<file path="config.mk">
export PLATFORM = ihp-sg13g2
export DESIGN_NAME = prog_loader
export DESIGN_NICKNAME = d
export VERILOG_FILES = /design/src/rtl/chip8_pkg.sv /design/src/rtl/prog_loader.sv
export SDC_FILE = /design/constraint.sdc
export NUM_CORES = 1
export LEC_CHECK = 0
export BUFFER_PORTS_ARGS = -buffer_cell sg13g2_buf_2
export CAP_MARGIN = 20
export CORE_UTILIZATION = 50
export DETAILED_ROUTE_END_ITERATION = 10
export GPL_TIMING_DRIVEN = 0
export PLACE_DENSITY = 0.81
export SLEW_MARGIN = 15
export SYNTH_ARGS = -nofsm -noshare
export SYNTH_HDL_FRONTEND = slang
export SYNTH_SLANG_ARGS = --single-unit
</file>
<file path="constraint.sdc">
create_clock -name clk -period 4.8 [get_ports clk]
set_input_delay 0.48 -clock clk [delete_from_list [all_inputs] [get_ports clk]]
set_output_delay 0.48 -clock clk [all_outputs]
set_load 0.01 [all_outputs]
</file>
<file path="src/rtl/chip8_pkg.sv">
// Shared CHIP-8 definitions: memory geometry, default program base and loader states.
package chip8_pkg;

    localparam int          MEM_DEPTH         = 4096;
    localparam logic [11:0] DEFAULT_LOAD_BASE = 12'h200;

    typedef enum logic [2:0] {
        IDLE,
        CLEAR,
        LEN_HI,
        LEN_LO,
        LOAD,
        DONE,
        ERR
    } load_state_t;

endpackage

</file>
<file path="src/rtl/prog_loader.sv">
// Program loader: optionally zero-fills the program area, then streams a
// length-prefixed byte image into program RAM while holding the CPU stalled.
module prog_loader
    import chip8_pkg::*;
#(
    parameter logic [11:0] LOAD_BASE = DEFAULT_LOAD_BASE,
    parameter bit          CLEAR_EN  = 1'b1
) (
    input  logic        clk,
    input  logic        reset,
    input  logic        start,
    input  logic        in_valid,
    input  logic [7:0]  in_data,
    output logic        in_ready,
    output logic        mem_we,
    output logic [11:0] mem_addr,
    output logic [7:0]  mem_wdata,
    output logic        cpu_hold,
    output logic        busy,
    output logic        done,
    output logic        error
);

    localparam logic [15:0] MAX_LEN = 16'(MEM_DEPTH - int'(LOAD_BASE));

    load_state_t state;
    logic [12:0] addr;
    logic [15:0] length;
    logic [15:0] count;
    logic [15:0] len_cand;
    logic        accept;

    // Status flags are pure decodes of the state register.
    assign in_ready = (state == LEN_HI) || (state == LEN_LO) || (state == LOAD);
    assign busy     = (state == CLEAR) || in_ready;
    assign cpu_hold = (state != DONE) && (state != ERR);
    assign done     = (state == DONE);
    assign error    = (state == ERR);
    assign accept   = in_valid && in_ready;
    assign len_cand = {length[15:8], in_data};

    // NOTE: all state below uses non-blocking assignments so every register
    // samples pre-edge values; blocking here would create ordering races.
    always_ff @(posedge clk or posedge reset) begin
        if (reset) begin
            state     <= IDLE;
            addr      <= '0;
            length    <= '0;
            count     <= '0;
            mem_we    <= 1'b0;
            mem_addr  <= '0;
            mem_wdata <= '0;
        end else begin
            mem_we <= 1'b0;
            case (state)
                IDLE, DONE, ERR: begin
                    if (start) begin
                        addr   <= {1'b0, LOAD_BASE};
                        length <= '0;
                        count  <= '0;
                        state  <= CLEAR_EN ? CLEAR : LEN_HI;
                    end
                end
                CLEAR: begin
                    mem_we    <= 1'b1;
                    mem_addr  <= addr[11:0];
                    mem_wdata <= 8'h00;
                    addr      <= addr + 13'd1;
                    if (addr == 13'h0FFF) state <= LEN_HI;
                end
                LEN_HI: begin
                    if (accept) begin
                        length[15:8] <= in_data;
                        state        <= LEN_LO;
                    end
                end
                LEN_LO: begin
                    if (accept) begin
                        length[7:0] <= in_data;
                        addr        <= {1'b0, LOAD_BASE};
                        count       <= '0;
                        // Reject empty images and images that would run past the top of RAM.
                        if (len_cand == 16'd0 || len_cand > MAX_LEN) state <= ERR;
                        else                                          state <= LOAD;
                    end
                end
                LOAD: begin
                    if (accept) begin
                        mem_we    <= 1'b1;
                        mem_addr  <= addr[11:0];
                        mem_wdata <= in_data;
                        addr      <= addr + 13'd1;
                        count     <= count + 16'd1;
                        if (count == length - 16'd1) state <= DONE;
                    end
                end
                default: state <= IDLE;
            endcase
        end
    end

endmodule

</file>
==> metrics.md, run 1 <==
| Metric | Value |
|---|---|
| Clock buffer count from CTS | 17 |
| Cell area after technology mapping | 0.00702 mm² |
| Most frequent CP cell | sg13g2_buf_1 |
| Tap cell count | 0 |
| Slowest cell delay on critical path | 190 ps |
| Fillers | 695 |
| Required time of the critical path | 5000 ps |
| Cell depth of the worst flop-to-flop path | 13 |
| Global route overflow | 0 |
| Horizontal extent of the die | about 150 µm |
| Routed wire length | 12800 µm |
| Cell with the largest stage delay on the worst path | sg13g2_buf_1 |
| Clock transition at path regs | 30 ps |
| Final-report max-slew violation count | 0 |
| Fraction of layout cells with a size suffix above 1 | 14.3% |
| Final HPWL from detailed placement | 9950 µm |
| Reg-to-reg startpoint | state[2] |
| Row count | 30 |
| Clk Latency, worst-skew pair | 340 ps |
| Family with the most delay on the worst path | buffers and inverters |
| Worst setup SP type | register |
| Minimum clock period | 1930 ps |
| Least-Margin Pin Slew | 356 ps |
| Number of nets in the final layout | 515 |
| Overall Global Routing Usage | 7.64% |
| Average footprint of a synthesized cell | 16.8 µm² |
| IO Count | 38 |
| Deepest level of the CTS H-tree | 4 |
| Max frequency | 517 MHz |
| Flop-to-flop setup slack | 2870 ps |
| Worst endpoint data arrival time | 2130 ps |
| Num Clock Sinks | between 60 and 70 |
| Total of flip-flops plus latches after synthesis | 69 |
| Die H | roughly 150 µm |
| Cell total after placement | between 400 and 500 |
| Total Die Area | approximately 0.024 mm² |
| # resized after CTS | 0 |
| Initial antenna violation count | 0 |
| Failing checks | max-fanout violations |
| Setup-violating endpoint count in the final report | 0 |
| Number of gates on the worst path with buffers counted | 13 |
| Root Buffer Master | sg13g2_buf_4 |
| Number of warnings issued by yosys | 1 |
| CP Max Fanout | 8 |
| Starting Density | 52.4% |
| Portion of synthesized cell area occupied by the leading cell type | between 40% and 50% |
| Path class of the lowest-slack min-delay path | reg -> reg |
| Placeable core region | 0.0134 mm² |
| Max-fanout violation count | 1 |
| Cells after Synth | 419 |
| Wire length of the first global-routing pass | approximately 20000 µm |
| Final hold vios | 0 |
| DR vias | 3233 |
| Post-route clock period utilization | 40.3% |
| Number of nets with antenna violations after detailed routing | 0 |
| IO Port Bufs | 36 |
| Count of unresolved DRC violations after routing | 0 |
| Initial DRT Pass Iterations | 5 |
| Net count after synthesis | between 400 and 500 |
| Reported leakage power | 384 nW |
| Maximum number of pins on one net before global-route repair | 17 |
| Worst setup startpoint | state[2] |
| Critical register-to-register path endpoint | length[1] |
| Yosys cell types | 34 |
| Post-detailed-route wirelength per cell | roughly 25 µm |
| Capturing instance or port of the critical path | length[1] |
| Endpoint class of the critical path | register |
| Via-per-instance ratio | 6.31 |
| Number of max-cap violations | 0 |
| Biggest area contributors in the synthesized netlist | sg13g2_dfrbpq_1, sg13g2_mux2_1, sg13g2_xnor2_1, sg13g2_nor2_1, sg13g2_nand3_1 |
| Non-filler instance count after layout | 512 |
| Yosys top cell by area | sg13g2_dfrbpq_1 |
| Fraction of the yosys area taken by sequential cells | 48.1% |
| Setup repair after global routing missed its margin | false |
| Startpoint-to-endpoint class of the critical path | reg -> reg |
| Relative slew slack | between 80% and 90% |
| ANT cells | 0 |
| Number of buffers and inverters on the critical path | 8 |
| Status | finished with violations |
| Buffer levels on the longest clock path | 2 |
| Count of buffers added by post-CTS timing repair for setup | 0 |
| Area growth from synthesis to layout | 14.1% |
| Final weighted congestion in routability-driven placement | 0.533 |
| Worst IR drop on VDD | 3470 µV |
| Violation count after the first detailed-route iteration | roughly 250 |
| Number of hold buffers added after CTS | 0 |
| Number of global-route vias before repair | approximately 3200 |
| Worst setup skew after layout | 7.23 ps |
| Power Density | 178 mW/mm² |
| Post-route setup TNS | 0 ps |
| Clock tree from TritonCTS | done |
| Series of cell instances along the critical path | buf_2 > buf_1 > buf_2 > buf_1 > nand2_1 > nand4_1 > nand2b_1 > buf_1 > buf_1 > buf_2 > buf_1 > nand3_1 > o21ai_1 |
## cells in the final DEF (no fill, tap or decap), drive strengths merged
cell type | Yosys | final
buf | 30 | 112
dfrbpq | 69 | 69
inv | 37 | 48
nor2 | 44 | 44
mux2 | 28 | 28
nand3 | 25 | 25
xnor2 | 24 | 24
a22oi | 19 | 19
nor3 | 19 | 19
nand2 | 18 | 18
o21ai | 18 | 18
xor2 | 15 | 15
nor4 | 13 | 13
nand4 | 11 | 11
a21oi | 8 | 8
nand2b | 7 | 7
nor2b | 6 | 6
nand3b | 4 | 4
and4 | 4 | 4
and2 | 4 | 4
and3 | 3 | 3
a221oi | 3 | 3
or2 | 3 | 3
or3 | 3 | 3
a21o | 2 | 2
or4 | 2 | 2
## sequential cells by signal, summed over array words and instances (netlist names)
name,cells
mem_we,1
mem_wdata,8
count,16
addr,13
mem_addr,12
state,3
length,16
## logic make-up after synthesis
| logic type | count (synthesis) | synth area share [%] |
|---|---|---|
| AND/OR/NAND/NOR | 166 | 21.7 |
| flip-flops | 69 | 48.1 |
| multiplexers | 28 | 7.29 |
| XOR/XNOR | 39 | 8.06 |
| AO/OA/AOI/OAI | 50 | 7.28 |
| buffers and inverters | 67 | 7.55 |
## stage by stage
stage / cell area (µm²) / worst slack [ps] / hold WS [ps] / power, mW / util, %
after floorplan: 7020 / 2910 / 294 / 0.953 / -
after global placement: 7350 / 2460 / 304 / 0.994 / 54.9
after detailed placement: 7560 / 2880 / 308 / 1.01 / 56.4
after CTS: 8010 / 2880 / 319 / 1.43 / 59.8
after global routing: 8010 / 2720 / 326 / 1.47 / 59.8
final: 8010 / 2870 / 315 / 1.42 / 59.8
## per-layer routing
| metal | GRT usage, % | up-vias | routed length (µm) |
|---|---|---|---|
| Metal1 | - | 1665 | - |
| Metal2 | 19.7 | 1451 | 6740 |
| Metal3 | 11.6 | 115 | 5410 |
| Metal4 | 0.174 | 2 | 636 |
| Metal5 | 0 | - | 6 |
## Yosys cell counts (all sizes together)
library cell,count
dfrbpq,69
nor2b,6
inv,37
nor2,44
xnor2,24
buf,30
a21oi,8
and4,4
or4,2
xor2,15
a22oi,19
and3,3
nand3b,4
or2,3
mux2,28
or3,3
nor3,19
and2,4
nor4,13
a21o,2
nand3,25
a221oi,3
nand2b,7
nand2,18
o21ai,18
nand4,11
## worst min path at each step
stage / depth (start not counted) / end / start / slack [ps]
after global routing: 3 / length[5] / in_data[5] / 330
final: 1 / mem_addr[4] / mem_addr[4] / 310
after floorplan: 2 / length[6] / length[6] / 290
after CTS: 2 / mem_wdata[1] / mem_wdata[1] / 320
after global placement: 2 / mem_wdata[6] / mem_wdata[6] / 300
after detailed placement: 2 / mem_wdata[1] / mem_wdata[1] / 310
## power breakdown
part,switching [mW],internal [mW]
clock network,0.167,0.258
registers,0.0213,0.839
logic,0.0714,0.0648
## area by class of cell
| class | instances | area, µm² | share of cell area (%) |
|---|---|---|---|
| sequential | 69 | 3380 | 42.2 |
| clock buffer | 17 | 392 | 4.89 |
| clock inverter | 11 | 59.9 | 0.747 |
| inverter | 37 | 201 | 2.51 |
| timing repair buffer | 65 | 537 | 6.70 |
| multi-input combinational | 283 | 3110 | 38.8 |
| buffer | 30 | 328 | 4.10 |
No activity file was read; power rests on OpenSTA's default activity.
==> inputs of run 2 (changes only) <==
==> constraint.sdc (replaced) <==
create_clock -name clk -period 2 [get_ports clk]
set_input_delay 0.2 -clock clk [delete_from_list [all_inputs] [get_ports clk]]
set_output_delay 0.2 -clock clk [all_outputs]
set_load 0.01 [all_outputs]
==> run 2 against run 1 <==
  * The run still ends with max-fanout violations unresolved
  * Cell count stayed put
  * Core utilization about the same
  * Sequential power up 140%
  * Total power grew 140%
  * Maximum frequency up 3.9%
==> metrics.md, run 2 (synthesis results as in run 1) <==
| Metric | Value |
|---|---|
| Worst IR drop on VDD | 8330 µV (+140%) |
| Violation count after the first detailed-route iteration | 260 (+5.7%) |
| Clk Latency, worst-skew pair | 340 ps (about the same) |
| Cell total after placement | 484 (unchanged) |
| Wire length of the first global-routing pass | 20500 µm (unchanged) |
| Maximum number of pins on one net before global-route repair | 17 (unchanged) |
| Worst setup SP type | register |
| Worst endpoint data arrival time | 2060 ps (-70 ps) |
| Number of hold buffers added after CTS | 0 (unchanged) |
| Fraction of layout cells with a size suffix above 1 | 14.5% (+0.20 points) |
| Number of max-cap violations | 0 (unchanged) |
| Post-detailed-route wirelength per cell | 25.0 µm (+0.26%) |
| Number of nets in the final layout | 515 (unchanged) |
| Root Buffer Master | sg13g2_buf_4 |
| Overall Global Routing Usage | 7.64% (unchanged) |
| Total Die Area | 0.0236 mm² (unchanged) |
| Post-route clock period utilization | 93.1% (+53 points) |
| Number of nets with antenna violations after detailed routing | 0 (unchanged) |
| Switching component of the power | 0.624 mW (+140%) |
| Initial DRT Pass Iterations | 5 (unchanged) |
| DR vias | 3242 (+0.28%) |
| Reg power frac | 60.5% (about the same) |
| Worst setup skew after layout | 6.98 ps (-0.247 ps) |
| IO Port Bufs | 36 (unchanged) |
| IO Count | 38 (unchanged) |
| Starting Density | 52.4% (unchanged) |
| Non-filler instance count after layout | 512 (unchanged) |
| Die H | 154 µm (unchanged) |
| Endpoint class of the critical path | register |
| ANT cells | 0 (unchanged) |
| Clock transition at path regs | 30 ps (about the same) |
| Final weighted congestion in routability-driven placement | 0.533 (unchanged) |
| Registers with the most flip-flops | count (16), length (16), addr (13) |
| Power Density | 426 mW/mm² (+140%) |
| Path class of the lowest-slack min-delay path | in -> reg |
| Number of global-route vias before repair | 3192 (unchanged) |
| Setup repair after global routing missed its margin | false |
| Initial antenna violation count | 0 (unchanged) |
| Required time of the critical path | 2200 ps (-2800 ps) |
| Net Sw Frac | 18.3% (about the same) |
| Max frequency | 537 MHz (+3.9%) |
| Final Util | 59.8% (about the same) |
| Max-fanout violation count | 1 (unchanged) |
| Placeable core region | 0.0134 mm² (unchanged) |
| Global route overflow | 0 (unchanged) |
| Status | finished with violations |
| Setup-violating endpoint count in the final report | 0 (unchanged) |
| Final HPWL from detailed placement | 9950 µm (unchanged) |
| Combinational group share of total power | 9.6% (about the same) |
| Routed wire length | 12800 µm (+0.26%) |
| Relative slew slack | 85.3% (-0.50 points) |
| Deepest level of the CTS H-tree | 4 (unchanged) |
| Final hold vios | 0 (unchanged) |
| Least-Margin Pin Slew | 369 ps (+12.6 ps) |
| Minimum clock period | 1860 ps (-72.9 ps) |
| Startpoint-to-endpoint class of the critical path | reg -> reg |
| Buffer levels on the longest clock path | 2 (unchanged) |
| Count of unresolved DRC violations after routing | 0 (unchanged) |
| Area growth from synthesis to layout | 14.1% (about the same) |
| Clock buffer count from CTS | 17 (unchanged) |
| CP Max Fanout | 8 (unchanged) |
| Failing checks | max-fanout violations |
| Final-report max-slew violation count | 0 (unchanged) |
| Horizontal extent of the die | 154 µm (unchanged) |
| Most common cell after layout, fill and taps aside | sg13g2_dfrbpq_1 |
| Reported leakage power | 384 nW (about the same) |
| Num Clock Sinks | 69 (unchanged) |
| Clock tree from TritonCTS | done |
| Clock network fraction of total power | 29.9% (about the same) |
| Commonest cells after routing, fill and taps aside | sg13g2_dfrbpq_1, sg13g2_inv_1, sg13g2_buf_1, sg13g2_nor2_1, sg13g2_buf_2 |
| Internal power component | 2.79 mW (+140%) |
| Row count | 30 (unchanged) |
| Via-per-instance ratio | 6.33 (+0.28%) |
| Power, Total | 3.41 mW (+140%) |
| Tap cell count | 0 (unchanged) |
[run 2: cell types whose count changed in the layout (fill, tap and decap cells not counted)]
| cell | delta |
|---|---|
| sg13g2_buf_1 | -1 |
| sg13g2_buf_2 | +1 |
[run 2: worst paths after layout]
path	start	end	depth (start not counted)	slack [ps]
max	state[2]	length[1]	13	140
min	in_data[5]	length[5]	3	70
max reg2reg	state[2]	length[1]	13	140
min reg2reg	mem_addr[4]	mem_addr[4]	1	310
max in group asynchronous	reset	mem_wdata[2]	5	1180
min in group asynchronous	reset	count[6]	3	230
[run 2: final cells by class]
type | instances | area (µm²)
fill | 695 | 5380
sequential | 69 | 3380
multi-input combinational | 283 | 3110
timing repair buffer | 65 | 539
clock buffer | 17 | 392
buffer | 30 | 328
inverter | 37 | 201
clock inverter | 11 | 59.9
[run 2: metal layers]
layer,vias up,part of all wire [%],GRT usage [%],routed length (µm)
Metal1,1663,-,-,-
Metal2,1452,52,19.7,6720
Metal3,125,42,11.6,5420
Metal4,2,5.2,0.174,669
Metal5,-,0.047,0,6
[run 2: power by group through the flow]
stage,clock (mW),combinational (mW),sequential [mW]
after detailed placement,0,0.328,2.09
after floorplan,0,0.200,2.09
after global placement,0,0.301,2.09
after CTS,1.04,0.330,2.07
final,1.02,0.327,2.07
after global routing,1.10,0.363,2.08
[run 2: metrics by stage]
stage          instance area (µm²)  hold WS, ps  setup TNS (ps)  setup WS, ps
3_5_place_dp                  7560          308               0           112
3_3_place_gp                  7350          304           -2980         -59.9
6_report                      8010         66.4               0           138
5_1_grt                       8010         46.3               0          1.65
4_1_cts                       8010         50.4               0          82.9
2_1_floorplan                 7020          294               0           388
[run 2: critical path: stages (launching register included)]
cell,delay (ps)
sg13g2_dfrbpq_1,170
sg13g2_buf_2,70
sg13g2_buf_1,130
sg13g2_buf_2,120
sg13g2_buf_1,150
sg13g2_nand2_1,100
sg13g2_nand4_1,150
sg13g2_nand2b_1,90
sg13g2_buf_1,110
sg13g2_buf_2,140
sg13g2_buf_2,110
sg13g2_buf_1,150
sg13g2_nand3_1,150
sg13g2_o21ai_1,70
[run 2: repair_timing]
item                       in CTS  in global routing
setup buffers                   0                  0
gates resized for setup         0                  1
setup endpoints to repair       0                 15
==> inputs of run 3 (changes only) <==
--- a/config.mk
+++ b/config.mk
@@ -5,12 +5,12 @@
 export SDC_FILE = /design/constraint.sdc
 export NUM_CORES = 1
 export LEC_CHECK = 0
-export BUFFER_PORTS_ARGS = -buffer_cell sg13g2_buf_2
 export CAP_MARGIN = 20
 export CORE_UTILIZATION = 50
 export DETAILED_ROUTE_END_ITERATION = 10
+export DONT_BUFFER_PORTS = 1
 export GPL_TIMING_DRIVEN = 0
-export PLACE_DENSITY = 0.81
+export PLACE_DENSITY = 0.77
 export SLEW_MARGIN = 15
 export SYNTH_ARGS = -nofsm -noshare
 export SYNTH_HDL_FRONTEND = slang
==> run 3 against run 2 <==
  * The flow still finishes with violations (max-fanout violations)
  * Count of clock-buffer cells in the layout did not move
  * Sequential share of layout area grew 0.88 points
  * Total power shrank 0.81%
==> metrics.md, run 3 (synthesis results as in run 1) <==
| Metric | Value |
|---|---|
| Count of unresolved DRC violations after routing | 0 (unchanged) |
| Number of max-cap violations | 0 (unchanged) |
| Fraction of layout cells with a size suffix above 1 | 8.20% (-6.3 points) |
| Global route overflow | 0 (unchanged) |
| Clock transition at path regs | 30 ps (about the same) |
| Path class of the lowest-slack min-delay path | in -> reg |
| Horizontal extent of the die | 154 µm (unchanged) |
| IO Count | 38 (unchanged) |
| Switching component of the power | 0.620 mW (-0.64%) |
| Relative slew slack | 85.5% (+0.25 points) |
| Number of nets in the final layout | 491 (-4.7%) |
| Via-per-instance ratio | 6.59 (+4.1%) |
| Root Buffer Master | sg13g2_buf_4 |
| Worst setup skew after layout | 6.17 ps (-0.815 ps) |
| Commonest cells after routing, fill and taps aside | sg13g2_dfrbpq_1, sg13g2_inv_1, sg13g2_buf_1 |
| Reg-to-reg startpoint | state[2] |
| Routed wire length | 13200 µm (+3.2%) |
| Final hold vios | 0 (unchanged) |
| Instance area at placement | 0.00725 mm² (-4.1%) |
| Die H | 154 µm (unchanged) |
| Startpoint-to-endpoint class of the critical path | reg -> reg |
| Maximum number of pins on one net before global-route repair | 17 (unchanged) |
| Endpoint class of the critical path | register |
| IO Port Bufs | 0 (-100%) |
| Required time of the critical path | 2210 ps (about the same) |
| Overall Global Routing Usage | 7.96% (+0.32 points) |
| Worst IR drop on VDD | 3960 µV (-52%) |
| Worst setup startpoint | state[2] |
| Placeable core region | 0.0134 mm² (unchanged) |
| Reported leakage power | 396 nW (+3.3%) |
| Minimum clock period | 1820 ps (-40.2 ps) |
| Area growth from synthesis to layout | 11.8% |
| Post-detailed-route wirelength per cell | 27.1 µm (+8.3%) |
| Wire length of the first global-routing pass | 21200 µm (+3.6%) |
| Num Clock Sinks | 69 (unchanged) |
| Cell depth of the worst flop-to-flop path | 14 (+1) |
| Initial DRT Pass Iterations | 5 (unchanged) |
| Worst setup SP type | register |
| Power Density | 431 mW/mm² (+1.3%) |
| Final HPWL from detailed placement | 9960 µm (+0.17%) |
| Critical register-to-register path endpoint | addr[11] |
| Combinational group share of total power | 8.3% (-1.3 points) |
| Max frequency | 549 MHz (+2.2%) |
| DR vias | 3217 (-0.77%) |
| Post-route clock period utilization | 91.1% (-2.0 points) |
| Row count | 30 (unchanged) |
| Final-report max-slew violation count | 0 (unchanged) |
| Clk Latency, worst-skew pair | 330 ps (about the same) |
| Failing checks | max-fanout violations |
| Final weighted congestion in routability-driven placement | 0.525 (-1.4%) |
| Max-fanout violation count | 1 (unchanged) |
| Violation count after the first detailed-route iteration | 176 (-32%) |
| Clock tree from TritonCTS | done |
| Setup-violating endpoint count in the final report | 0 (unchanged) |
| ANT cells | 0 (unchanged) |
| Reg power frac | 61.6% (+1.1 points) |
| Clock buffer count from CTS | 17 (unchanged) |
| Registers with the most flip-flops | count (16), length (16), addr (13) |
| Net Sw Frac | 18.3% (+0.032 points) |
| Final Util | 58.6% (-1.2 points) |
| Slowest cell delay on critical path | 170 ps (about the same) |
| Worst endpoint data arrival time | 2040 ps (-20 ps) |
| Internal power component | 2.77 mW (-0.85%) |
| Clock network fraction of total power | 30.1% (+0.2 points) |
| Flop-to-flop setup slack | 180 ps (+40 ps) |
| Area of all placed cells without fillers | 0.00785 mm² (-2.0%) |
| Fillers | 678 (-2.4%) |
| Most frequent CP cell | sg13g2_buf_2 |
| Total Die Area | 0.0236 mm² (unchanged) |
| Least-Margin Pin Slew | 363 ps (-6.27 ps) |
| Buffer levels on the longest clock path | 2 (unchanged) |
| Capturing instance or port of the critical path | addr[11] |
| Status | finished with violations |
| Number of global-route vias before repair | 3217 (+0.78%) |
| Cell with the largest stage delay on the worst path | sg13g2_dfrbpq_1 |
| CP Max Fanout | 8 (unchanged) |
| Power, Total | 3.39 mW (-0.81%) |
| Number of nets with antenna violations after detailed routing | 0 (unchanged) |
| Tap cell count | 0 (unchanged) |
| Starting Density | 52.4% (unchanged) |
| Most common cell after layout, fill and taps aside | sg13g2_dfrbpq_1 |
| Setup repair after global routing missed its margin | false |
| Deepest level of the CTS H-tree | 4 (unchanged) |
| Initial antenna violation count | 0 (unchanged) |
| Series of cell instances along the critical path | buf_2 > buf_1 > buf_2 > buf_2 > nand2_1 > nand4_1 > nand2b_1 > buf_1 > buf_2 > buf_2 > buf_1 > buf_2 > buf_2 > nor2_1 |
==> run 3: worst max-delay path: cells and delay by family (launching register included) <==
kind          cells  cell delay (ps)
simple gates      4              330
flops             1              170
buf+inv          10             1210
==> run 3: how the worst min path moves through the flow <==
| stage | from | endpoint | slack (ps) | cells past startpoint |
|---|---|---|---|---|
| final | in_valid | state[2] | 200 | 5 |
| after floorplan | length[6] | length[6] | 290 | 2 |
| after detailed placement | in_data[6] | length[6] | 310 | 2 |
| after CTS | in_valid | state[2] | 190 | 5 |
| after global routing | in_valid | count[0] | 200 | 4 |
| after global placement | in_data[7] | length[7] | 310 | 2 |
==> run 3: power groups by stage <==
stage,registers (mW),clock network [mW],logic [mW]
floorplan,2.09,0,0.200
global placement,2.11,0,0.236
detailed placement,2.11,0,0.259
CTS,2.09,1.03,0.278
global route,2.09,1.10,0.307
finish,2.08,1.02,0.281
==> run 3: what timing repair did <==
item                                   CTS  global route
setup endpoints to repair                1            10
pin swaps                                0             1
resized for setup                        1             2
hold buffers                             8             0
endpoints found under the hold margin   24             0
setup buffers                            0             2
==> run 3: through the flow <==
step	setup slack [ps]	TNS (ps)	instances	hold WS (ps)
finish	178	0	488	199
floorplan	388	0	419	294
global route	41.4	0	488	199
detailed placement	10.5	0	450	309
CTS	80.3	0	486	188
global placement	-3.19	-18.0	419	306
==> run 3: routing by layer <==
layer / part of all wire, % / vias up / wire length [µm] / track usage [%]
Metal1: - / 1623 / - / -
Metal2: 51 / 1493 / 6760 / 20.6
Metal3: 44 / 101 / 5850 / 12.2
Metal4: 4.7 / 0 / 620 / 0
Metal5: 0 / - / 0 / 0
==> run 3: area by class of cell <==
cell class	instances	area (µm²)	area share [%]
sequential	69	3380	43.1
buffer	30	328	4.18
timing repair buffer	41	376	4.79
inverter	37	201	2.57
clock inverter	11	59.9	0.763
clock buffer	17	392	4.99
multi-input combinational	283	3110	39.6
